The PDK used here is ASAP7 with modified .lib files: the timing, capacitance and power values were changed, while the .lef, .gds and wire RC files are unchanged. All results below are for the modified .lib, and differ from what the original PDK gives.

--- src/rtl/mult_pkg.sv ---
// Shared types and defaults for the sequential shift-and-add multiplier.
package mult_pkg;

    localparam int unsigned DEF_WIDTH = 8;

    typedef enum logic [1:0] {
        IDLE,
        CALC,
        DONE
    } state_t;

endpackage

--- src/rtl/nbit_adder.sv ---
// Parametrised ripple-carry adder; one instance serves every multiply iteration.
module nbit_adder #(
    parameter int unsigned WIDTH = 4
) (
    input  logic [WIDTH-1:0] a,
    input  logic [WIDTH-1:0] b,
    input  logic             cin,
    output logic [WIDTH-1:0] s,
    output logic             cout
);

    logic [WIDTH:0] carry;

    assign carry[0] = cin;

    for (genvar i = 0; i < WIDTH; i++) begin : g_bit
        assign s[i]       = a[i] ^ b[i] ^ carry[i];
        assign carry[i+1] = (a[i] & b[i]) | (carry[i] & (a[i] ^ b[i]));
    end

    assign cout = carry[WIDTH];

endmodule

--- src/rtl/seq_multiplier.sv ---
// Sequential shift-and-add multiplier, WIDTH iterations per product, signed or unsigned.
module seq_multiplier
    import mult_pkg::*;
#(
    parameter int unsigned WIDTH = DEF_WIDTH
) (
    input  logic                 clk,
    input  logic                 rst_n,
    input  logic                 start,
    input  logic                 signed_mode,
    input  logic [WIDTH-1:0]     a,
    input  logic [WIDTH-1:0]     b,
    output logic                 busy,
    output logic                 done,
    output logic [2*WIDTH-1:0]   product
);

    localparam int unsigned CntW = $clog2(WIDTH + 1);
    localparam int unsigned PW   = 2 * WIDTH;

    state_t           state_q, state_d;
    logic [WIDTH-1:0] mcand_q, mcand_d;
    // Upper half accumulates partial sums; lower half starts as the multiplier and
    // is shifted out one bit per iteration as product bits shift in.
    logic [PW-1:0]    acc_q, acc_d;
    logic [CntW-1:0]  cnt_q, cnt_d;
    logic             neg_q, neg_d;
    logic [PW-1:0]    product_q, product_d;
    logic             busy_q, busy_d;
    logic             done_q, done_d;

    logic [WIDTH-1:0] a_mag, b_mag;
    logic [WIDTH-1:0] addend;
    logic [WIDTH-1:0] sum;
    logic             sum_cout;
    logic [PW-1:0]    acc_shift;
    logic [PW-1:0]    acc_neg;

    // -2^(W-1) negates to 2^(W-1), which is still representable as W-bit unsigned.
    assign a_mag = (signed_mode && a[WIDTH-1]) ? (~a + WIDTH'(1)) : a;
    assign b_mag = (signed_mode && b[WIDTH-1]) ? (~b + WIDTH'(1)) : b;

    assign addend = acc_q[0] ? mcand_q : '0;

    nbit_adder #(
        .WIDTH (WIDTH)
    ) u_adder (
        .a    (acc_q[PW-1:WIDTH]),
        .b    (addend),
        .cin  (1'b0),
        .s    (sum),
        .cout (sum_cout)
    );

    assign acc_shift = {sum_cout, sum, acc_q[WIDTH-1:1]};
    assign acc_neg   = ~acc_shift + PW'(1);

    always_comb begin
        state_d   = state_q;
        mcand_d   = mcand_q;
        acc_d     = acc_q;
        cnt_d     = cnt_q;
        neg_d     = neg_q;
        product_d = product_q;
        busy_d    = 1'b0;
        done_d    = 1'b0;

        unique case (state_q)
            IDLE, DONE: begin
                if (start) begin
                    mcand_d = a_mag;
                    acc_d   = {{WIDTH{1'b0}}, b_mag};
                    cnt_d   = '0;
                    neg_d   = signed_mode & (a[WIDTH-1] ^ b[WIDTH-1]);
                    busy_d  = 1'b1;
                    state_d = CALC;
                end else begin
                    state_d = IDLE;
                end
            end
            CALC: begin
                acc_d  = acc_shift;
                cnt_d  = cnt_q + CntW'(1);
                busy_d = 1'b1;
                if (cnt_q == CntW'(WIDTH - 1)) begin
                    product_d = neg_q ? acc_neg : acc_shift;
                    busy_d    = 1'b0;
                    done_d    = 1'b1;
                    state_d   = DONE;
                end
            end
            default: begin
                state_d = IDLE;
            end
        endcase
    end

    always_ff @(posedge clk or negedge rst_n) begin
        if (!rst_n) begin
            state_q   <= IDLE;
            mcand_q   <= '0;
            acc_q     <= '0;
            cnt_q     <= '0;
            neg_q     <= 1'b0;
            product_q <= '0;
            busy_q    <= 1'b0;
            done_q    <= 1'b0;
        end else begin
            state_q   <= state_d;
            mcand_q   <= mcand_d;
            acc_q     <= acc_d;
            cnt_q     <= cnt_d;
            neg_q     <= neg_d;
            product_q <= product_d;
            busy_q    <= busy_d;
            done_q    <= done_d;
        end
    end

    assign busy    = busy_q;
    assign done    = done_q;
    assign product = product_q;

endmodule

--- config.mk ---
export PLATFORM = asap7
export DESIGN_NAME = seq_multiplier
export DESIGN_NICKNAME = d
export VERILOG_FILES = /design/src/rtl/mult_pkg.sv /design/src/rtl/nbit_adder.sv /design/src/rtl/seq_multiplier.sv
export SDC_FILE = /design/constraint.sdc
export NUM_CORES = 1
export LEC_CHECK = 0
export BC_NLDM_LIB_FILES = /design/modified/asap7sc7p5t_AO_RVT_FF_nldm_211120.lib /design/modified/asap7sc7p5t_INVBUF_RVT_FF_nldm_220122.lib /design/modified/asap7sc7p5t_OA_RVT_FF_nldm_211120.lib /design/modified/asap7sc7p5t_SIMPLE_RVT_FF_nldm_211120.lib /design/modified/asap7sc7p5t_SEQ_RVT_FF_nldm_220123.lib
export BUFFER_PORTS_ARGS = -buffer_cell BUFx2_ASAP7_75t_R
export CAP_MARGIN = 20
export CELL_PAD_IN_SITES_DETAIL_PLACEMENT = 0
export CELL_PAD_IN_SITES_GLOBAL_PLACEMENT = 1
export CORE_AREA = 1 1 13.3 9.9
export CORNER = BC
export DETAILED_ROUTE_END_ITERATION = 8
export DIE_AREA = 0 0 14.3 10.9
export GPL_ROUTABILITY_DRIVEN = 0
export GPL_TIMING_DRIVEN = 0
export PLACE_DENSITY = 0.74
export SETUP_SLACK_MARGIN = 15.0
export SYNTH_ARGS = -nofsm -noshare
export SYNTH_HDL_FRONTEND = slang
export SYNTH_HIERARCHICAL = 1
export SYNTH_MINIMUM_KEEP_SIZE = 0
export SYNTH_SLANG_ARGS = --single-unit
--- constraint.sdc ---
# times in ps, capacitances in fF
create_clock -name clk -period 280 [get_ports clk]
set_clock_uncertainty 10 [all_clocks]
set_input_delay 14 -clock clk [delete_from_list [all_inputs] [get_ports clk]]
set_output_delay 14 -clock clk [all_outputs]
set_load 1 [all_outputs]
--- asap7_excerpts/config.mk ---
# From asap7/config.mk (excerpt)
# A value set with ?= is a default, which the design's own settings replace.
export DONT_USE_CELLS          = *x1p*_ASAP7* *xp*_ASAP7*
export DONT_USE_CELLS          += SDF* ICG*
export MIN_ROUTING_LAYER       ?= M2
export MIN_CLK_ROUTING_LAYER   ?= M4
export MAX_ROUTING_LAYER       ?= M7
--- asap7_excerpts/tech.lef ---
# From asap7/lef/asap7_tech_1x_201209.lef (excerpt)
LAYER M2
  TYPE ROUTING ;
  DIRECTION HORIZONTAL ;
  WIDTH 0.018 ;
  PITCH 0.045 0.036 ;
END M2
LAYER M3
  TYPE ROUTING ;
  DIRECTION VERTICAL ;
  PITCH 0.036 ;
  WIDTH 0.018 ;
END M3
LAYER M4
  TYPE ROUTING ;
  DIRECTION HORIZONTAL ;
  PITCH 0.048 ;
  WIDTH 0.024 ;
END M4
LAYER M5
  TYPE ROUTING ;
  DIRECTION VERTICAL ;
  PITCH 0.048 ;
  WIDTH 0.024 ;
END M5
LAYER M6
  TYPE ROUTING ;
  DIRECTION HORIZONTAL ;
  PITCH 0.064 ;
  WIDTH 0.032 ;
END M6
LAYER M7
  TYPE ROUTING ;
  DIRECTION VERTICAL ;
  PITCH 0.064 ;
  WIDTH 0.032 ;
  TYPE ROUTING ;
  DIRECTION VERTICAL ;
END M7
# From asap7/lef/asap7sc7p5t_28_R_1x_220121a.lef (excerpt)
SITE asap7sc7p5t
  CLASS CORE ;
  SIZE 0.054 BY 0.270 ;
END asap7sc7p5t
--- asap7_excerpts/setRC.tcl ---
# From asap7/setRC.tcl (excerpt)
# kohm/um and fF/um, for estimates until the routed wires are extracted.
set_layer_rc -layer M2 -resistance 4.62311E-02 -capacitance 1.84542E-01
set_layer_rc -layer M3 -resistance 3.63251E-02 -capacitance 1.53955E-01
set_layer_rc -layer M4 -resistance 2.03083E-02 -capacitance 1.89434E-01
set_layer_rc -layer M5 -resistance 1.93005E-02 -capacitance 1.71593E-01
set_layer_rc -layer M6 -resistance 1.18619E-02 -capacitance 1.76146E-01
set_layer_rc -layer M7 -resistance 1.25311E-02 -capacitance 1.47030E-01
set_wire_rc -signal -resistance 3.23151E-02 -capacitance 1.73323E-01
set_wire_rc -clock -resistance 5.13971E-02 -capacitance 1.44549E-01
--- asap7_excerpts/modified/cells.lib ---
/* modified .lib (not the original values) */
/* An excerpt, not the whole library; the values are the modified ones that the flow read. It holds,
   for a selection of cell families, the type with the most instances after synthesis (run 1). It
   also covers part of the worst setup path after layout (run 1). Delay tables are given for some
   arcs of that path, cut to the rows and columns near its slews and loads. Where several tables fit
   an arc's edges, the slowest sets its delay; tables that set no delay on this path are left out.
   Further tables are examples, with their first few index points only. Units and nominal
   conditions, the same in each file, are given once. Other cells, attributes and tables are
   omitted. */
/* /design/modified/asap7sc7p5t_AO_RVT_FF_nldm_211120.lib (modified) */
library (asap7sc7p5t_AO_RVT_FF_nldm_211120) {
  delay_model : table_lookup;
  capacitive_load_unit (1,ff);
  leakage_power_unit : "1pW";
  time_unit : "1ps";
  voltage_unit : "1V";
  nom_voltage : 0.77;
  lu_table_template (delay_template_7x7_x1) {
    variable_1 : input_net_transition;
    variable_2 : total_output_net_capacitance;
  }
  power_lut_template (power_template_7x7_x1) {
    variable_1 : input_transition_time;
    variable_2 : total_output_net_capacitance;
  }
  cell (AO21x1_ASAP7_75t_R) {
    area : 0.08748;
    leakage_power () {
      value : 131.224;
    }
    pin (Y) {
      direction : output;
      function : "(A1 * A2) + (B)";
      internal_power () {
        related_pin : "B";
        when : "(!A1 * !A2)";
        rise_power (power_template_7x7_x1) {
          index_1 ("5, 10, 20");
          index_2 ("0.72, 1.44");
          values ( \
            "0.105879, 0.11086", \
            "0.100795, 0.104893", \
            "0.097818, 0.101533" \
          );
        }
      }
    }
    pin (A1) {
      direction : input;
      capacitance : 0.644808;
    }
    pin (A2) {
      direction : input;
      capacitance : 0.65954;
    }
    pin (B) {
      direction : input;
      capacitance : 0.659842;
    }
  }
  cell (AO21x2_ASAP7_75t_R) {
    area : 0.10206;
    pin (Y) {
      direction : output;
      function : "(A1 * A2) + (B)";
      timing () {
        related_pin : "A2";
        timing_sense : positive_unate;
        timing_type : combinational;
        cell_rise (delay_template_7x7_x1) {
          index_1 ("5, 10");
          index_2 ("1.44, 2.88");
          values ( \
            "11.1519, 13.0269", \
            "12.266, 14.1114" \
          );
        }
      }
    }
    pin (A1) {
      direction : input;
      capacitance : 0.64442;
    }
    pin (A2) {
      direction : input;
      capacitance : 0.66098;
    }
    pin (B) {
      direction : input;
      capacitance : 0.661243;
    }
  }
}
/* /design/modified/asap7sc7p5t_INVBUF_RVT_FF_nldm_220122.lib (modified) */
library (asap7sc7p5t_INVBUF_RVT_FF_nldm_211120) {
  lu_table_template (delay_template_7x7_x1) {
    variable_1 : input_net_transition;
    variable_2 : total_output_net_capacitance;
  }
  cell (BUFx2_ASAP7_75t_R) {
    area : 0.0729;
    leakage_power () {
      value : 87.8484;
    }
    pin (Y) {
      direction : output;
      function : "A";
    }
    pin (A) {
      direction : input;
      capacitance : 0.530879;
    }
  }
  cell (BUFx6f_ASAP7_75t_R) {
    area : 0.1458;
    pin (Y) {
      direction : output;
      function : "A";
      timing () {
        related_pin : "A";
        timing_sense : positive_unate;
        timing_type : combinational;
        cell_rise (delay_template_7x7_x1) {
          index_1 ("10, 20");
          index_2 ("2.88, 5.76");
          values ( \
            "9.94906, 11.2673", \
            "11.9265, 13.2601" \
          );
        }
      }
    }
    pin (A) {
      direction : input;
      capacitance : 1.22651;
    }
  }
  cell (INVx1_ASAP7_75t_R) {
    area : 0.04374;
    leakage_power () {
      value : 31.6377;
    }
    pin (Y) {
      direction : output;
      function : "!A";
    }
    pin (A) {
      direction : input;
      capacitance : 0.765762;
    }
  }
  cell (INVx2_ASAP7_75t_R) {
    area : 0.05832;
    pin (Y) {
      direction : output;
      function : "!A";
      timing () {
        related_pin : "A";
        timing_sense : negative_unate;
        timing_type : combinational;
        cell_fall (delay_template_7x7_x1) {
          index_1 ("20, 40");
          index_2 ("1.44, 2.88, 5.76");
          values ( \
            "5.27088, 7.38424, 10.6133", \
            "6.61479, 9.47085, 13.7823" \
          );
        }
      }
    }
    pin (A) {
      direction : input;
      capacitance : 1.4789;
    }
  }
}
/* /design/modified/asap7sc7p5t_OA_RVT_FF_nldm_211120.lib (modified) */
library (asap7sc7p5t_OA_RVT_FF_nldm_211120) {
  lu_table_template (delay_template_7x7_x1) {
    variable_1 : input_net_transition;
    variable_2 : total_output_net_capacitance;
  }
  cell (OA21x2_ASAP7_75t_R) {
    area : 0.10206;
    leakage_power () {
      value : 106.554;
    }
    pin (Y) {
      direction : output;
      function : "(A1 * B) + (A2 * B)";
      timing () {
        related_pin : "A2";
        timing_sense : positive_unate;
        timing_type : combinational;
        cell_rise (delay_template_7x7_x1) {
          index_1 ("5, 10");
          index_2 ("1.44, 2.88");
          values ( \
            "14.6057, 17.0436", \
            "15.9289, 18.3663" \
          );
        }
      }
    }
    pin (A1) {
      direction : input;
      capacitance : 0.612173;
    }
    pin (A2) {
      direction : input;
      capacitance : 0.642005;
    }
    pin (B) {
      direction : input;
      capacitance : 0.629958;
    }
  }
}
/* /design/modified/asap7sc7p5t_SIMPLE_RVT_FF_nldm_211120.lib (modified) */
library (asap7sc7p5t_SIMPLE_RVT_FF_nldm_250407) {
  lu_table_template (delay_template_7x7) {
    variable_1 : input_net_transition;
    variable_2 : total_output_net_capacitance;
  }
  power_lut_template (power_template_7x7) {
    variable_1 : input_transition_time;
    variable_2 : total_output_net_capacitance;
  }
  cell (AND3x1_ASAP7_75t_R) {
    area : 0.08748;
    cell_leakage_power : 61.2582;
    leakage_power () {
      value : 61.2582;
    }
    pin (Y) {
      direction : output;
      function : "(A * B * C)";
      timing () {
        related_pin : "A";
        timing_sense : positive_unate;
        timing_type : combinational;
        cell_rise (delay_template_7x7) {
          index_1 ("5, 10");
          index_2 ("0.72, 1.44, 2.88");
          values ( \
            "10.1017, 11.7435, 14.5469", \
            "10.907, 12.5396, 15.3387" \
          );
        }
      }
    }
    pin (A) {
      direction : input;
      capacitance : 0.607589;
    }
    pin (B) {
      direction : input;
      capacitance : 0.569576;
    }
    pin (C) {
      direction : input;
      capacitance : 0.600238;
    }
  }
  cell (FAx1_ASAP7_75t_R) {
    area : 0.20412;
    cell_leakage_power : 239.959;
    leakage_power () {
      value : 239.959;
    }
    pin (CON) {
      direction : output;
      function : "(!A * !B) + (!A * !CI) + (!B * !CI)";
    }
    pin (SN) {
      direction : output;
      function : "(A * B * !CI) + (A * !B * CI) + (!A * B * CI) + (!A * !B * !CI)";
      timing () {
        related_pin : "A";
        timing_sense : non_unate;
        timing_type : combinational;
        cell_rise (delay_template_7x7) {
          index_1 ("5, 10, 20");
          index_2 ("1.44, 2.88");
          values ( \
            "22.3801, 33.6991", \
            "23.0834, 34.4217", \
            "24.2734, 35.7041" \
          );
        }
      }
    }
    pin (A) {
      direction : input;
      capacitance : 2.5541;
    }
    pin (B) {
      direction : input;
      capacitance : 2.80247;
    }
    pin (CI) {
      direction : input;
      capacitance : 2.06411;
    }
  }
  cell (NAND2x1_ASAP7_75t_R) {
    area : 0.08748;
    cell_leakage_power : 75.9437;
    leakage_power () {
      value : 75.9437;
    }
    pin (Y) {
      direction : output;
      function : "(!A) + (!B)";
      timing () {
        related_pin : "A";
        timing_sense : negative_unate;
        timing_type : combinational;
        cell_rise (delay_template_7x7) {
          index_1 ("5, 10, 20");
          index_2 ("0.72, 1.44");
          values ( \
            "4.57541, 5.75675", \
            "5.54245, 6.73084", \
            "7.25364, 8.66763" \
          );
        }
      }
    }
    pin (A) {
      direction : input;
      capacitance : 1.43504;
    }
    pin (B) {
      direction : input;
      capacitance : 1.43713;
    }
  }
  cell (NOR2x1_ASAP7_75t_R) {
    area : 0.08748;
    cell_leakage_power : 77.0665;
    leakage_power () {
      value : 77.0665;
    }
    pin (Y) {
      direction : output;
      function : "(!A * !B)";
    }
    pin (A) {
      direction : input;
      capacitance : 1.14391;
    }
    pin (B) {
      direction : input;
      capacitance : 1.1594;
    }
  }
  cell (NOR2x2_ASAP7_75t_R) {
    area : 0.1458;
    pin (Y) {
      direction : output;
      function : "(!A * !B)";
      timing () {
        related_pin : "B";
        timing_sense : negative_unate;
        timing_type : combinational;
        cell_fall (delay_template_7x7) {
          index_1 ("5, 10");
          index_2 ("1.44, 2.88");
          values ( \
            "4.98791, 6.55181", \
            "6.126, 7.80872" \
          );
        }
      }
    }
    pin (A) {
      direction : input;
      capacitance : 2.21373;
    }
    pin (B) {
      direction : input;
      capacitance : 2.33791;
    }
  }
  cell (OR3x1_ASAP7_75t_R) {
    area : 0.08748;
    cell_leakage_power : 118.675;
    leakage_power () {
      value : 118.675;
    }
    pin (Y) {
      direction : output;
      function : "(A) + (B) + (C)";
    }
    pin (A) {
      direction : input;
      capacitance : 0.68638;
    }
    pin (B) {
      direction : input;
      capacitance : 0.643846;
    }
    pin (C) {
      direction : input;
      capacitance : 0.678581;
    }
  }
  cell (OR4x1_ASAP7_75t_R) {
    area : 0.10206;
    pin (Y) {
      direction : output;
      function : "(A) + (B) + (C) + (D)";
      timing () {
        related_pin : "D";
        timing_sense : positive_unate;
        timing_type : combinational;
        cell_fall (delay_template_7x7) {
          index_1 ("5, 10, 20, 40");
          index_2 ("0.72, 1.44");
          values ( \
            "16.5603, 18.4308", \
            "17.0771, 18.9462", \
            "18.0561, 19.9304", \
            "19.6009, 21.5149" \
          );
        }
      }
    }
    pin (A) {
      direction : input;
      capacitance : 0.689777;
    }
    pin (B) {
      direction : input;
      capacitance : 0.644327;
    }
    pin (C) {
      direction : input;
      capacitance : 0.642951;
    }
    pin (D) {
      direction : input;
      capacitance : 0.661965;
    }
  }
  cell (TIEHIx1_ASAP7_75t_R) {
    area : 0.04374;
    cell_leakage_power : 1.27132;
    leakage_power () {
      value : 1.27132;
    }
    pin (H) {
      direction : output;
      function : "1";
    }
  }
  cell (XNOR2x1_ASAP7_75t_R) {
    area : 0.17496;
    pin (Y) {
      direction : output;
      function : "(A * B) + (!A * !B)";
      timing () {
        related_pin : "B";
        timing_sense : positive_unate;
        timing_type : combinational;
        when : "A";
        cell_rise (delay_template_7x7) {
          index_1 ("5, 10");
          index_2 ("0.72, 1.44, 2.88");
          values ( \
            "8.59332, 9.46092, 10.9339", \
            "9.1485, 10.0135, 11.4887" \
          );
        }
      }
    }
    pin (A) {
      direction : input;
      capacitance : 1.81572;
    }
    pin (B) {
      direction : input;
      capacitance : 1.83518;
    }
  }
  cell (XOR2x2_ASAP7_75t_R) {
    area : 0.16038;
    cell_leakage_power : 258.661;
    leakage_power () {
      value : 258.661;
    }
    pin (Y) {
      direction : output;
      function : "(A * !B) + (!A * B)";
      internal_power () {
        related_pin : "B";
        rise_power (power_template_7x7) {
          index_1 ("5, 10, 20");
          index_2 ("1.44, 2.88, 5.76");
          values ( \
            "0.840128, 0.848902, 0.863379", \
            "0.832173, 0.84272, 0.854176", \
            "0.827667, 0.837562, 0.850394" \
          );
        }
      }
    }
    pin (A) {
      direction : input;
      capacitance : 1.07549;
    }
    pin (B) {
      direction : input;
      capacitance : 1.16828;
    }
  }
}
/* /design/modified/asap7sc7p5t_SEQ_RVT_FF_nldm_220123.lib (modified) */
library (asap7sc7p5t_SEQ_RVT_FF_nldm_220123) {
  lu_table_template (delay_template_7x7) {
    variable_1 : input_net_transition;
    variable_2 : total_output_net_capacitance;
  }
  power_lut_template (passive_power_template_7x1) {
    variable_1 : input_transition_time;
  }
  cell (DFFASRHQNx1_ASAP7_75t_R) {
    area : 0.37908;
    leakage_power () {
      value : 268.846;
    }
    pin (QN) {
      direction : output;
      function : "IQN";
      timing () {
        related_pin : "CLK";
        timing_sense : non_unate;
        timing_type : rising_edge;
        cell_rise (delay_template_7x7) {
          index_1 ("5, 10, 20, 40");
          index_2 ("0.72, 1.44");
          values ( \
            "22.9052, 25.095", \
            "23.8446, 26.0406", \
            "25.5234, 27.7197", \
            "27.9665, 30.1543" \
          );
        }
      }
    }
    pin (CLK) {
      direction : input;
      capacitance : 0.684287;
      internal_power () {
        when : "(!D * !RESETN * !SETN * !QN)";
        rise_power (passive_power_template_7x1) {
          index_1 ("5, 10, 20");
          values ( \
            "0.264255, 0.260431, 0.256728" \
          );
        }
      }
    }
    pin (D) {
      direction : input;
      capacitance : 0.847863;
    }
    pin (RESETN) {
      direction : input;
      capacitance : 1.09196;
    }
    pin (SETN) {
      direction : input;
      capacitance : 1.58367;
    }
    ff (IQN,IQNN) {
      clear : "!SETN";
      clocked_on : "CLK";
      next_state : "!D";
      preset : "!RESETN";
    }
  }
}
Results with the modified .lib:
=== After elaboration in Yosys (flattened, before gate mapping) ===
Cells that the tools add are included.

* Add/subtract/negate cells: 4
* Eq/ne operators: 5
* Multiplexer cells: 16
* Bitwise gates (word level): 42
* Reductions and logical operators: 8

{| class="wikitable"
|+ Operator list
! operator !! count
|-
| $mux W16 || 2
|-
| $pmux W16 S2 || 1
|-
| $mux W8 || 3
|-
| $add A16 B1 Y16 const B || 1
|-
| $add A8 B1 Y8 const B || 2
|-
| $and A1 B1 Y1 || 16
|-
| $not A16 Y16 || 1
|-
| $not A8 Y8 || 2
|-
| $xor A1 B1 Y1 || 16
|-
| $pmux W4 S2 || 1
|-
| $or A1 B1 Y1 || 7
|-
| $reduce_and A2 Y1 || 3
|-
| $mux W1 || 5
|-
| $add A4 B1 Y4 const B || 1
|-
| $eq A4 B3 Y1 const B || 1
|-
| $mux W4 || 1
|-
| $ne A2 B2 Y1 const B || 2
|-
| $pmux W2 S2 || 1
|-
| $eq A2 B1 Y1 const B || 1
|-
| $eq A2 B2 Y1 const B || 1
|-
| $logic_and A1 B1 Y1 || 2
|-
| $logic_not A2 Y1 || 1
|-
| $mux W2 || 1
|-
| $pmux W1 S2 || 1
|-
| other kinds (2) || 2
|}

* Flip-flop bits (word level): 49
* Input port bits: 20
* Output and inout port bits: 18
* Logic and storage cells: 83

=== Depth between registers and ports, before layout ===
Gate-level depths: netlist (run 1).

* Word-level depth: 19
* Depth in mapped cells: 23
* Mapped depth without buffers: 22

=== Cells and area by module ===
Netlist (run 1), hierarchy kept.

{| class="wikitable"
|+ By module, submodules not included
! module !! times used !! cells each !! area an instance (um^2) !! seq. area each (um^2)
|-
| seq_multiplier || 1 || 288 || 41.961 || 18.575
|-
| nbit_adder || 1 || 24 || 2.566 || 0.000
|}

=== Least setup slack after synthesis (run 1) ===
No wires, ideal clock.

* Path type: register to register
* Start: register acc_q[0]
* End: register product_q[15], in the netlist product[15]
* Library setup time: 9.1 ps
* Arrival time: 272.6 ps
* Data required time: 260.9 ps
* Setup slack: -11.7 ps
* Stages on the path, launching flop included: 24
* Path buffers: 1
* Clock period less this slack: 291.7 ps
* Cell sequence: DFFASRHQNx1 BUFx2 NOR2x1 FAx1 INVx2 FAx1 INVx2 FAx1 INVx2 FAx1 INVx2 FAx1 INVx2 FAx1 INVx2 FAx1 INVx2 FAx1 INVx2 OR4x1 INVx1 AO21x2 XNOR2x1 OA21x2

* Elaborated cells between the ends (all ways): 41
* Those cells by class: 1 x add/sub; 2 x mux; 38 x bitwise

{| class="wikitable"
|+ RTL lines
! what !! RTL line !! text
|-
| start, declared || seq_multiplier.sv:25 || <nowiki>logic [PW-1:0] acc_q, acc_d;</nowiki>
|-
| start signal, assigned || seq_multiplier.sv:102 || <nowiki>acc_q <= '0;</nowiki>
|-
| start signal, assigned || seq_multiplier.sv:111 || <nowiki>acc_q <= acc_d;</nowiki>
|-
| $mux W8 || seq_multiplier.sv:43 || <nowiki>assign addend = acc_q[0] ? mcand_q : '0;</nowiki>
|-
| via addend[0] || seq_multiplier.sv:33 || <nowiki>logic [WIDTH-1:0] addend;</nowiki>
|-
| $and A1 B1 Y1 (2 in a row) || nbit_adder.sv:18 || <nowiki>assign carry[i+1] = (a[i] & b[i]) | (carry[i] & (a[i] ^ b[i]));</nowiki>
|-
| $or A1 B1 Y1 || nbit_adder.sv:18 ||
|-
| $and A1 B1 Y1 || nbit_adder.sv:18 ||
|-
| $or A1 B1 Y1 || nbit_adder.sv:18 ||
|-
| $and A1 B1 Y1 || nbit_adder.sv:18 ||
|-
| $or A1 B1 Y1 || nbit_adder.sv:18 ||
|-
| [... 3 more ...] || - ||
|-
| $or A1 B1 Y1 || nbit_adder.sv:18 ||
|-
| $and A1 B1 Y1 || nbit_adder.sv:18 ||
|-
| $or A1 B1 Y1 || nbit_adder.sv:18 ||
|-
| $xor A1 B1 Y1 || nbit_adder.sv:17 || <nowiki>assign s[i] = a[i] ^ b[i] ^ carry[i];</nowiki>
|-
| via sum[7] || seq_multiplier.sv:34 || <nowiki>logic [WIDTH-1:0] sum;</nowiki>
|-
| $not A16 Y16 || seq_multiplier.sv:56 || <nowiki>assign acc_neg = ~acc_shift + PW'(1);</nowiki>
|-
| $add A16 B1 Y16 || seq_multiplier.sv:56 ||
|-
| $mux W16 || seq_multiplier.sv:86 || <nowiki>product_d = neg_q ? acc_neg : acc_shift;</nowiki>
|-
| end signal, assigned || seq_multiplier.sv:114 || <nowiki>product_q <= product_d;</nowiki>
|-
| end, declared || seq_multiplier.sv:28 || <nowiki>logic [PW-1:0] product_q, product_d;</nowiki>
|}

The timed path passes the listed nets, and every way through them passes these cells.
A chain may end at the register's enable or synchronous reset.

=== Worst setup path in the final report (run 1) ===
Ends and elaborated chain as after synthesis.

=== Use of the excerpt's cells after synthesis (run 1) ===
{| class="wikitable"
|+ Cells by type
! library cell !! count !! area (um^2)
|-
| DFFASRHQNx1 || 49 || 18.575
|-
| INVx1 || 37 || 1.618
|-
| AO21x1 || 27 || 2.362
|-
| OA21x2 || 19 || 1.939
|-
| NAND2x1 || 16 || 1.400
|-
| INVx2 || 16 || 0.933
|-
| XOR2x2 || 15 || 2.406
|-
| AND3x1 || 14 || 1.225
|-
| NOR2x1 || 14 || 1.225
|-
| BUFx2 || 14 || 1.021
|-
| FAx1 || 8 || 1.633
|-
| OR3x1 || 8 || 0.700
|-
| OR4x1 || 5 || 0.510
|-
| XNOR2x1 || 3 || 0.525
|-
| AO21x2 || 3 || 0.306
|-
| BUFx6f || 2 || 0.292
|-
| TIEHIx1 || 1 || 0.044
|-
| other types (20) || 61 || 7.815
|-
| all cells || 312 || 44.527
|}

=== Slew, load and delay along the final worst setup path (run 1) ===
With extracted wires. A load is pins plus wire; the timer also models wire resistance, so a delay can differ from the table's value at that load.

* Path type: register to register
* Launch clock arrival: 34.1 ps

{| class="wikitable"
|+ Arc by arc
! library cell !! pins !! transitions !! input wire delay (ps) !! slew at the input (ps) !! fanout !! load capacitance (fF) !! cell delay (ps)
|-
| DFFASRHQNx1 || CLK -> QN || rise -> rise || 0.0 || 18.6 || 1 || 1.29 || 27.0
|-
| BUFx6f || A -> Y || rise -> rise || 0.1 || 10.7 || 2 || 3.43 || 10.2
|-
| NOR2x2 || B -> Y || rise -> fall || 0.3 || 5.5 || 1 || 2.55 || 6.2
|-
| FAx1 || CI -> CON || fall -> rise || 0.4 || 11.4 || 1 || 1.56 || 12.9
|-
| INVx2 || A -> Y || rise -> fall || 0.1 || 21.4 || 1 || 2.17 || 6.4
|-
| FAx1 || CI -> CON || fall -> rise || 0.1 || 8.0 || 1 || 1.59 || 12.3
|-
| INVx2 || A -> Y || rise -> fall || 0.1 || 21.9 || 1 || 2.12 || 6.4
|-
| FAx1 || CI -> CON || fall -> rise || 0.1 || 8.0 || 1 || 1.65 || 12.5
|-
| INVx2 || A -> Y || rise -> fall || 0.1 || 22.2 || 1 || 2.12 || 6.4
|-
| FAx1 || CI -> CON || fall -> rise || 0.1 || 8.0 || 1 || 1.52 || 12.1
|-
| INVx2 || A -> Y || rise -> fall || 0.1 || 21.2 || 1 || 2.46 || 6.7
|-
| FAx1 || CI -> CON || fall -> rise || 0.4 || 8.9 || 1 || 1.89 || 13.5
|-
| INVx2 || A -> Y || rise -> fall || 0.3 || 23.9 || 1 || 2.22 || 6.6
|-
| FAx1 || CI -> CON || fall -> rise || 0.2 || 8.6 || 1 || 1.56 || 12.3
|-
| INVx2 || A -> Y || rise -> fall || 0.1 || 21.5 || 1 || 2.14 || 6.3
|-
| FAx1 || CI -> CON || fall -> rise || 0.2 || 8.1 || 1 || 1.58 || 12.3
|-
| INVx2 || A -> Y || rise -> fall || 0.1 || 21.6 || 1 || 2.60 || 7.0
|-
| FAx1 || A -> SN || fall -> rise || 0.2 || 8.9 || 1 || 1.54 || 23.6
|-
| INVx2 || A -> Y || rise -> fall || 0.1 || 24.9 || 3 || 3.40 || 8.4
|-
| OR4x1 || D -> Y || fall -> fall || 0.3 || 11.0 || 1 || 0.87 || 17.6
|-
| INVx1 || A -> Y || fall -> rise || 0.1 || 6.9 || 1 || 0.69 || 4.2
|-
| AO21x2 || A2 -> Y || rise -> rise || 0.0 || 4.9 || 1 || 1.91 || 11.7
|-
| XNOR2x1 || B -> Y || rise -> rise || 0.1 || 7.4 || 1 || 0.72 || 8.8
|-
| OA21x2 || A2 -> Y || rise -> rise || 0.1 || 6.5 || 1 || 1.11 || 14.4
|}

* Arrival time: 303.9 ps
* Data required time: 295.7 ps
* Setup slack: -8.3 ps

Results with the modified .lib:
==> results of run 1 <==
cells in the mapped netlist:
cell type | number | area [um2]
AND2x2 | 10 | 0.875
AND3x1 | 14 | 1.22
AND4x2 | 1 | 0.117
AND5x2 | 1 | 0.292
AO21x1 | 27 | 2.36
AO21x2 | 3 | 0.306
AO221x1 | 2 | 0.292
AO31x2 | 1 | 0.233
AO32x1 | 8 | 0.933
BUFx12f | 2 | 0.525
BUFx2 | 14 | 1.02
BUFx3 | 3 | 0.262
BUFx4f | 2 | 0.233
BUFx6f | 2 | 0.292
DFFASRHQNx1 | 49 | 18.6
FAx1 | 8 | 1.63
INVx1 | 37 | 1.62
INVx2 | 16 | 0.933
INVx4 | 1 | 0.0875
NAND2x1 | 16 | 1.40
NOR2x1 | 14 | 1.22
NOR3x1 | 1 | 0.160
OA211x2 | 4 | 0.467
OA21x2 | 19 | 1.94
OAI21x1 | 4 | 0.467
OAI22x1 | 7 | 1.02
OR2x2 | 2 | 0.175
OR3x1 | 8 | 0.700
OR3x2 | 1 | 0.102
OR3x4 | 1 | 0.131
OR4x1 | 5 | 0.510
OR5x1 | 1 | 0.117
TIEHIx1 | 1 | 0.0437
TIELOx1 | 1 | 0.0437
XNOR2x1 | 3 | 0.525
XNOR2x2 | 8 | 1.28
XOR2x2 | 15 | 2.41
layer usage:
| layer | routed length, um | global-route usage, % | part of all wire [%] | vias to the layer above |
|---|---|---|---|---|
| M6 | 0 | 0 | 0 | 0 |
| M1 | - | - | - | 1178 |
| M5 | 8 | 1.03 | 1.0 | 0 |
| M3 | 343 | 11.8 | 44 | 120 |
| M7 | 0 | 0 | 0 | - |
| M4 | 63 | 2.08 | 8.1 | 9 |
| M2 | 363 | 16.7 | 47 | 1612 |
worst reg2reg max path, stage delays in order (launching register included):
cell         delay, ps
DFFASRHQNx1         27
BUFx6f              10
NOR2x2               6
FAx1                13
INVx2                7
FAx1                12
INVx2                6
FAx1                13
INVx2                7
FAx1                12
INVx2                7
FAx1                14
INVx2                7
FAx1                13
INVx2                6
FAx1                12
INVx2                7
FAx1                24
INVx2                9
OR4x1               18
INVx1                4
AO21x2              12
XNOR2x1              9
OA21x2              14
registers in the layout, summed over array words and instances, names as in the netlist:
register  count
state_q       2
busy          1
mcand_q       8
acc_q        16
done          1
neg_q         1
cnt_q         4
product      16
layout make-up:
type | instances | area, um2
plain buffers | 23 | 2.41
clock buffers | 6 | 0.627
clock inverters | 1 | 0.0583
fillers | 607 | 51.7
inverters | 54 | 2.64
multi-input cells | 184 | 21.0
flip-flops and latches | 49 | 18.6
well taps | 64 | 1.87
tie cells | 50 | 2.19
repair buffers | 67 | 4.94
through the flow:
stage	TNS (ps)	setup WS (ps)	std cells	utilization, %
finish	-8.27	-8.27	498	51.2
global route	-18.7	-18.7	498	51.2
CTS	-10.3	-10.3	497	51.1
detailed placement	-11.0	-11.0	459	48.3
global placement	-6.73	-6.73	459	48.3
floorplan	0	1.30	360	-
power breakdown:
group	switching [mW]	internal (mW)
logic	0.674	0.485
registers	0.0756	0.348
clock network	0.0963	0.0316
logic make-up (layout without fill, tap and decap cells):
kind of cell | count (synthesis) | count (layout) | synth area share, %
fa+ha+maj | 8 | 8 | 3.67
compound gates | 75 | 75 | 18.0
other cells | 2 | 50 | 0.196
xor+xnor | 26 | 26 | 9.46
buf+inv | 77 | 151 | 11.2
flops | 49 | 49 | 41.7
simple gates | 75 | 75 | 15.8
timing repair:
item | CTS | global route
setup buffers | 3 | 1
resized for setup | 0 | 0
cloned | 0 | 0
hold endpoints to repair | 16 | 0
hold buffers | 28 | 0
pin swaps | 3 | 3
endpoints found under the setup margin | 2 | 2
worst paths after layout:
path | cells after the start | endpoint
setup / recovery | 23 | product[15]
hold / removal | 4 | acc_q[2]
setup reg to reg | 23 | product[15]
hold reg to reg | 2 | product[5]
max in group asynchronous | 1 | acc_q[10]
min in group asynchronous | 1 | product[15]
==> results.py, run 1 <==
metrics = {
    "flow_run": {
        "maxCapViolations": 0,
    },
    "hold_path": {
        "hold_path.class": "in -> reg",
        "min_from": "b[2]",
    },
    "clock_network": {
        "cts_buffers": 5,
        "cts.sink_count": 49,
        "clkTransAtPathRegs_ps": 19,
        "insertion_delay_ps": 34,
        "tritoncts": "built",
        "cts-root-buf": "BUFx4",
        "clockBufferDepth": 2,
        "cts_max_level": 2,
    },
    "drt": {
        "wire_per_inst_um": 1.56,
        "ant_nets": 0,
        "via_per_inst": 5.86,
        "drt_iter0_drc": 59,
        "drt_wl_total_um": 778,
        "drt-pass1-iter-count": 4,
        "vias": 2919,
        "drc": 0,
    },
    "sta": {
        "rsz0062_at_grt": "yes",
        "final_hold_viol_count": 0,
        "finalMaxSlewViolations": 0,
        "finalSetupViolations": 1,
        "setup_ws_ps": -8.27,
        "fmaxAchievable_mhz": 3470,
        "tightest_slew_ps": 187,
        "maxSlewHeadroom_pct": 41.4,
        "period_share_pct": 103,
        "holdWs_ps": 1.60,
        "period_needed_ps": 288,
    },
    "worst_setup_path": {
        "worstReg2RegStart": "acc_q[0]",
        "critPathBufInv": 10,
        "max_stage_delay_ps": 27,
        "reg2reg_slack_ps": -8,
        "required_ps": 296,
        "worstSetupPathType": "reg -> reg",
        "cp-end-kind": "flip-flop",
        "path_cells": "BUFx6f -> NOR2x2 -> FAx1 -> INVx2 -> FAx1 -> INVx2 -> FAx1 -> INVx2 -> FAx1 -> INVx2 -> FAx1 -> INVx2 -> FAx1 -> INVx2 -> FAx1 -> INVx2 -> FAx1 -> INVx2 -> OR4x1 -> INVx1 -> AO21x2 -> XNOR2x1 -> OA21x2",
        "start_kind": "flip-flop",
        "arrival_ps": 304,
        "worst_path_max_delay_cell": "DFFASRHQNx1",
        "critical-path-top-delay-family": "adder cells",
        "critPathLaunch": "acc_q[0]",
        "cp_max_fo": 3,
    },
    "global_route": {
        "grt_overflow": 0,
        "grtUsageTotal_pct": 6.47,
        "grt_pass1_vias": 2887,
        "grt_pass1_wl_um": 1340,
        "grt_max_degree": 50,
    },
    "die": {
        "dieArea_um2": 156,
        "dieHeight_um": 10.9,
        "num_rows": 32,
        "num_io_pins": 38,
        "die_w_um": 14.3,
        "start_util_pct": 42.0,
        "core-area_um2": 106,
    },
    "yosys": {
        "ys_warn_count": 33,
        "ys_seq_elements": 49,
        "syn_area_um2": 44.5,
        "ys_seq_area_share_pct": 41.7,
        "syn_inst": 312,
        "syn_avg_cell_area_um2": 0.143,
        "yosys.cell_types.count": 37,
    },
    "pwr": {
        "p_total_mw": 1.71,
        "powerDensity_nw_per_um2": 31500,
        "leakagePower_nw": 36.5,
        "ir_worst_vdd_v": 0.00688,
    },
    "placed_design": {
        "place_area_um2": 51.2,
        "post-dp-hpwl_um": 587,
        "port_buffers": 35,
    },
    "layout": {
        "layout_common_cells": "BUFx2 (76), DFFASRHQNx1 (49), TIEHIx1 (49)",
        "areaGrowthSynthToFinish_pct": 21.8,
        "design_area_um2": 54.3,
        "drive_above_1_share_pct": 41.7,
        "fin_nets": 462,
        "num_antenna_cells": 0,
        "layout_commonest_cell": "BUFx2",
    },
    "outcome": {
        "violations": "negative setup slack",
        "status": "finished with violations",
    },
}
Power figures use the tool's default switching activity.
==> inputs of run 2 (changes only) <==
Settings changed: ABC_AREA set to 1, ABC_CLOCK_PERIOD_IN_PS set to 280, CORE_AREA 1 1 13.3 9.9 to 1 1 13.1 9.7, DIE_AREA 0 0 14.3 10.9 to 0 0 14.1 10.7, PLACE_DENSITY 0.74 to 0.75, SYNTH_HIERARCHICAL 1 to not set, SYNTH_MINIMUM_KEEP_SIZE 0 to not set.
Results with the modified .lib:
==> results.py, run 2 <==
metrics = {
    "global_route": {
        "grt_pass1_wl_um": 1250,
        "grt_overflow": 0,
        "m3_usage_pct": 11.5,
        "grt_pass1_vias": 2712,
        "gr-usage-m2_pct": 16.2,
        "use_m4_pct": 2.43,
        "grt_max_degree": 50,
        "grtUsageTotal_pct": 6.41,
        "grt.busiest_layer": "M2",
    },
    "die": {
        "num_rows": 31,
        "dieHeight_um": 10.7,
        "core-area_um2": 101,
        "start_util_pct": 42.5,
        "die_w_um": 14.1,
        "dieArea_um2": 151,
        "num_io_pins": 38,
    },
    "sta": {
        "maxSlewHeadroom_pct": 47.4,
        "fmaxAchievable_mhz": 3880,
        "finalSetupViolations": 0,
        "tightest_slew_ps": 168,
        "finalSetupTns_ps": 0,
        "period_share_pct": 92.1,
        "period_needed_ps": 258,
        "final_hold_viol_count": 0,
        "rsz0062_at_grt": "yes",
        "finalMaxSlewViolations": 0,
    },
    "clock_network": {
        "cts-root-buf": "BUFx4",
        "insertion_delay_ps": 36,
        "cts_max_level": 2,
        "clkTransAtPathRegs_ps": 19,
        "cts_buffers": 5,
        "tritoncts": "built",
        "cts.sink_count": 49,
        "clockBufferDepth": 2,
    },
    "placed_design": {
        "port_buffers": 37,
        "post-dp-hpwl_um": 571,
    },
    "worst_setup_path": {
        "cp_max_fo": 5,
        "cp-end-kind": "flip-flop",
        "reg2reg_slack_ps": 22,
        "required_ps": 296,
        "arrival_ps": 274,
        "start_kind": "flip-flop",
        "worstSetupPathType": "reg -> reg",
    },
    "yosys": {
        "syn_area_um2": 42.9,
        "ys_seq_area_share_pct": 43.3,
        "synth.most_common_cell": "INVx1",
        "synth-main-ff-cell": "DFFASRHQNx1",
        "synth.area.top_cells": "DFFASRHQNx1 (43%), XOR2x2 (10%), AO21x1 (8.2%)",
        "synthTopCellsByCount": "INVx1 (72), DFFASRHQNx1 (49), AO21x1 (40)",
        "syn_inst": 316,
        "yosys.cell_types.count": 26,
        "syn_avg_cell_area_um2": 0.136,
        "ys_seq_elements": 49,
        "synth_top_cell_by_area": "DFFASRHQNx1",
        "ys_warn_count": 1,
        "ys_async_sr_fraction_pct": 100,
        "synth_top_area_share_pct": 43.3,
    },
    "drt": {
        "dr_wl_m4_um": 78,
        "wl_m3_um": 319,
        "drt-pass1-iter-count": 4,
        "drt_wl_total_um": 751,
        "wl_m2_um": 341,
        "vias": 2945,
        "ant_nets": 0,
        "via_per_inst": 5.88,
        "drt_iter0_drc": 48,
        "wire_per_inst_um": 1.50,
        "drc": 0,
    },
    "layout": {
        "layout_commonest_cell": "BUFx2",
        "drive_above_1_share_pct": 31.0,
        "num_antenna_cells": 0,
        "layout_common_cells": "BUFx2 (74), INVx1 (72), DFFASRHQNx1 (49), TIEHIx1 (49), AO21x1 (40)",
        "areaGrowthSynthToFinish_pct": 22.4,
        "fin_nets": 465,
    },
    "pwr": {
        "powerDensity_nw_per_um2": 26500,
        "p_total_mw": 1.39,
        "ir_worst_vdd_v": 0.00524,
        "leakagePower_nw": 35.7,
    },
    "hold_path": {
        "hold_path.class": "in -> reg",
    },
    "outcome": {
        "status": "completed",
    },
    "flow_run": {
        "maxCapViolations": 0,
    },
}
-- run 2: per-stage QoR --
stage	setup WS, ps	cells	utilization [%]	area (um2)	hold WS (ps)
floorplan	29.5	364	-	45.0	-6.48
global placement	20.4	463	49.1	49.5	14.9
detailed placement	19.1	463	49.1	49.5	15.2
CTS	16.4	498	51.7	52.1	0.711
global route	11.1	501	52.0	52.5	1.76
finish	22.1	501	52.0	52.5	1.14
-- run 2: critical path, cell delays in order, from the launching register on --
cell and delay, ps:
DFFASRHQNx1 27, BUFx6f 12, NOR2x2 7, NAND2x1 6
FAx1 10, INVx1 9, FAx1 10, INVx1 9
FAx1 10, INVx1 10, FAx1 18, FAx1 10
INVx1 10, FAx1 34, AND4x2 22, AOI21x1 7
XOR2x2 15, NAND2x1 4, NAND2x1 6
-- run 2: final cells by class --
cell class	count	area (um2)
inverter	72	3.15
fill	556	48.3
tie	49	2.14
buffer	12	1.02
clock inverter	3	0.190
multi-input combinational	182	20.1
clock buffer	5	0.510
timing repair buffer	67	4.93
sequential	49	18.6
tap	62	1.81
-- run 2: final timing paths --
| path | start | end | cells after the start |
|---|---|---|---|
| max | acc_q[0] | product[15] | 18 |
| min | b[3] | acc_q[3] | 4 |
| max reg2reg | acc_q[0] | product[15] | 18 |
| min reg2reg | mcand_q[1] | mcand_q[1] | 1 |
| max in group asynchronous | rst_n | cnt_q[2] | 1 |
| min in group asynchronous | rst_n | product[10] | 1 |
-- run 2: cell families (layout without fill, tap and decap cells) --
family / Yosys count / in the layout / share of synthesized area [%]
compound gates: 65 / 65 / 15.4
other cells: 1 / 49 / 0.102
flops: 49 / 49 / 43.3
simple gates: 82 / 82 / 17.6
fa+ha+maj: 7 / 7 / 3.33
buf+inv: 84 / 159 / 9.73
xor+xnor: 28 / 28 / 10.5
-- run 2: routing by layer --
layer  vias to the layer above  share of wire [%]
M2                        1582                 45
M5                           0                1.6
M7                           -                  0
M4                          17                 10
M1                        1170                  -
M3                         176                 42
M6                           0                  0
-- run 2: where the power goes --
part           total, mW  internal, mW  switching [mW]
clock              0.134        0.0273           0.106
combinational      0.816         0.368           0.448
sequential         0.440         0.333           0.108
total               1.39         0.728           0.662
-- run 2: what timing repair did --
item                                    4_1_cts  5_1_grt
hold endpoints to repair                     18        0
hold buffers                                 27        0
setup buffers                                 0        3
gates resized for setup                       0        1
endpoints found under the setup margin        0        2
==> inputs of run 3 (changes only) <==
Settings changed: ABC_AREA 1 to not set, CORE_AREA 1 1 13.1 9.7 to 1 1 13.2 9.8, CTS_CLUSTER_SIZE set to 12, DIE_AREA 0 0 14.1 10.7 to 0 0 14.2 10.8, GPL_TIMING_DRIVEN 0 to not set, PLACE_DENSITY 0.75 to 0.74.
Results with the modified .lib:
==> results.py, run 3 <==
metrics = {
    "outcome": {
        "status": "completed",
    },
    "die": {
        "num_rows": 32,
        "core-area_um2": 105,
        "start_util_pct": 41.5,
        "num_io_pins": 38,
        "dieArea_um2": 153,
        "dieHeight_um": 10.8,
        "die_w_um": 14.2,
    },
    "drt": {
        "drt-pass1-iter-count": 4,
        "via_per_inst": 6.19,
        "drt_wl_total_um": 800,
        "drc": 0,
        "drt_iter0_drc": 104,
        "ant_nets": 0,
        "vias": 2915,
        "wire_per_inst_um": 1.70,
    },
    "placed_design": {
        "post-dp-hpwl_um": 584,
        "place_area_um2": 49.3,
        "post-place-cells": 432,
        "port_buffers": 37,
    },
    "layout": {
        "num_antenna_cells": 0,
        "fin_nets": 433,
        "areaGrowthSynthToFinish_pct": 19.9,
        "layout_common_cells": "BUFx2 (66), DFFASRHQNx1 (49), TIEHIx1 (49)",
        "layout_commonest_cell": "BUFx2",
        "drive_above_1_share_pct": 37.1,
        "stdcell_count": 471,
        "design_area_um2": 52.2,
    },
    "worst_setup_path": {
        "cp_max_fo": 4,
        "required_ps": 296,
        "cp-end-kind": "flip-flop",
        "worstSetupPathType": "reg -> reg",
        "arrival_ps": 271,
        "start_kind": "flip-flop",
    },
    "sta": {
        "finalSetupViolations": 0,
        "period_needed_ps": 255,
        "rsz0062_at_grt": "no",
        "tightest_slew_ps": 186,
        "period_share_pct": 91.0,
        "final_hold_viol_count": 0,
        "finalMaxSlewViolations": 0,
        "fmaxAchievable_mhz": 3930,
        "finalSetupTns_ps": 0,
        "maxSlewHeadroom_pct": 41.8,
    },
    "yosys": {
        "synth_top_cell_by_area": "DFFASRHQNx1",
        "synthTopCellsByCount": "DFFASRHQNx1 (49), INVx1 (40), AO21x1 (29)",
        "synth_top_area_share_pct": 42.6,
        "syn_area_um2": 43.6,
        "synth.most_common_cell": "DFFASRHQNx1",
        "synth.area.top_cells": "DFFASRHQNx1 (43%), AO21x1 (5.8%), XOR2x2 (5.5%)",
        "ys_seq_area_share_pct": 42.6,
        "yosys.cell_types.count": 34,
        "syn_avg_cell_area_um2": 0.147,
        "synth-main-ff-cell": "DFFASRHQNx1",
        "ys_async_sr_fraction_pct": 100,
        "ys_seq_elements": 49,
        "ys_warn_count": 1,
        "syn_inst": 296,
    },
    "clock_network": {
        "clkTransAtPathRegs_ps": 20,
        "clockBufferDepth": 2,
        "tritoncts": "built",
        "cts_buffers": 5,
        "cts.sink_count": 49,
        "cts-root-buf": "BUFx4",
        "insertion_delay_ps": 35,
        "cts_max_level": 2,
        "post_cts_resized": 0,
    },
    "global_route": {
        "grt_pass1_wl_um": 1340,
        "grt_pass1_vias": 2712,
        "grt_max_degree": 50,
        "grtUsageTotal_pct": 6.87,
        "grt_overflow": 0,
    },
    "pwr": {
        "powerDensity_nw_per_um2": 29600,
        "ir_worst_vdd_v": 0.00624,
        "leakagePower_nw": 33.5,
    },
    "hold_path": {
        "hold_path.class": "in -> reg",
    },
    "flow_run": {
        "maxCapViolations": 0,
    },
}
## run 3: cell count changes in the layout (fill, tap and decap cells not counted), moves of 7 or more
cell,before,now
BUFx2,74,66
XOR2x2,27,15
AO32x1,10,3
OAI22x1,0,13
INVx1,72,40
NOR2x1,36,10
OA21x2,1,14
AO21x1,40,29
NAND2x1,7,14
OR3x1,1,10
## run 3: kinds of logic after synthesis
kind of cell | count (synthesis) | synth area share [%]
fa+ha+maj | 7 | 3.28
other cells | 1 | 0.100
xor+xnor | 20 | 7.39
buf+inv | 59 | 7.80
simple gates | 78 | 16.9
flops | 49 | 42.6
compound gates | 82 | 21.9
## run 3: area by class of cell
class	instances	area [um2]
Clock buffer	5	0.510
Clock inverter	3	0.190
Fill cell	569	52.7
Inverter	40	1.75
Multi-Input combinational cell	187	21.7
Sequential cell	49	18.6
Tap cell	64	1.87
Tie cell	49	2.14
Timing Repair Buffer	74	5.51
## run 3: repair_timing
action                                 4_1_cts  5_1_grt
hold buffers                                29        0
endpoints found under the hold margin       20        0
setup buffers                                1        1
pin swaps                                    1        2
setup endpoints to repair                    1        1
## run 3: worst max-delay path: stages, from the launching register on
cell,delay [ps]
DFFASRHQNx1,36
NOR3x2,11
INVx1,8
FAx1,10
INVx1,8
FAx1,10
INVx1,9
FAx1,10
INVx1,9
FAx1,17
FAx1,10
INVx1,10
FAx1,9
INVx1,9
FAx1,24
AND3x1,15
AND4x2,16
AO211x2,13
## run 3: worst paths after layout
check	from	end	slack, ps	cells past startpoint
hold / removal	b[1]	acc_q[1]	0.4	4
min in group asynchronous	rst_n	product[12]	0.9	1
setup / recovery	acc_q[0]	product[15]	25	17
hold reg to reg	acc_q[14]	acc_q[14]	17	1
max in group asynchronous	rst_n	cnt_q[1]	215	1
setup reg to reg	acc_q[0]	product[15]	25	17
## run 3: routing by layer
layer / vias up / wire length (um) / GRT usage (%)
M7: - / 0 / 0
M6: 0 / 3 / 0
M5: 3 / 10 / 1.19
M4: 10 / 77 / 2.35
M3: 137 / 320 / 11.2
M2: 1616 / 388 / 19.2
M1: 1149 / - / -
## run 3: metrics by stage
step / total power, mW / utilization (%) / worst slack [ps] / hold slack, ps
after global placement: 1.40 / 46.9 / 7.07 / 16.3
after CTS: 1.55 / 49.7 / 20.4 / 1.13
after global routing: 1.62 / 49.8 / 15.2 / 1.53
final: 1.55 / 49.8 / 25.3 / 0.400
after floorplan: 1.27 / - / 12.9 / -6.48
after detailed placement: 1.41 / 46.9 / 3.24 / 16.3
## run 3: report_power, final
| group | total (mW) | internal, mW | switching [mW] |
|---|---|---|---|
| Clock | 0.134 | 0.0273 | 0.106 |
| Sequential | 0.501 | 0.348 | 0.153 |
| Combinational | 0.911 | 0.393 | 0.518 |
| Total | 1.55 | 0.769 | 0.778 |
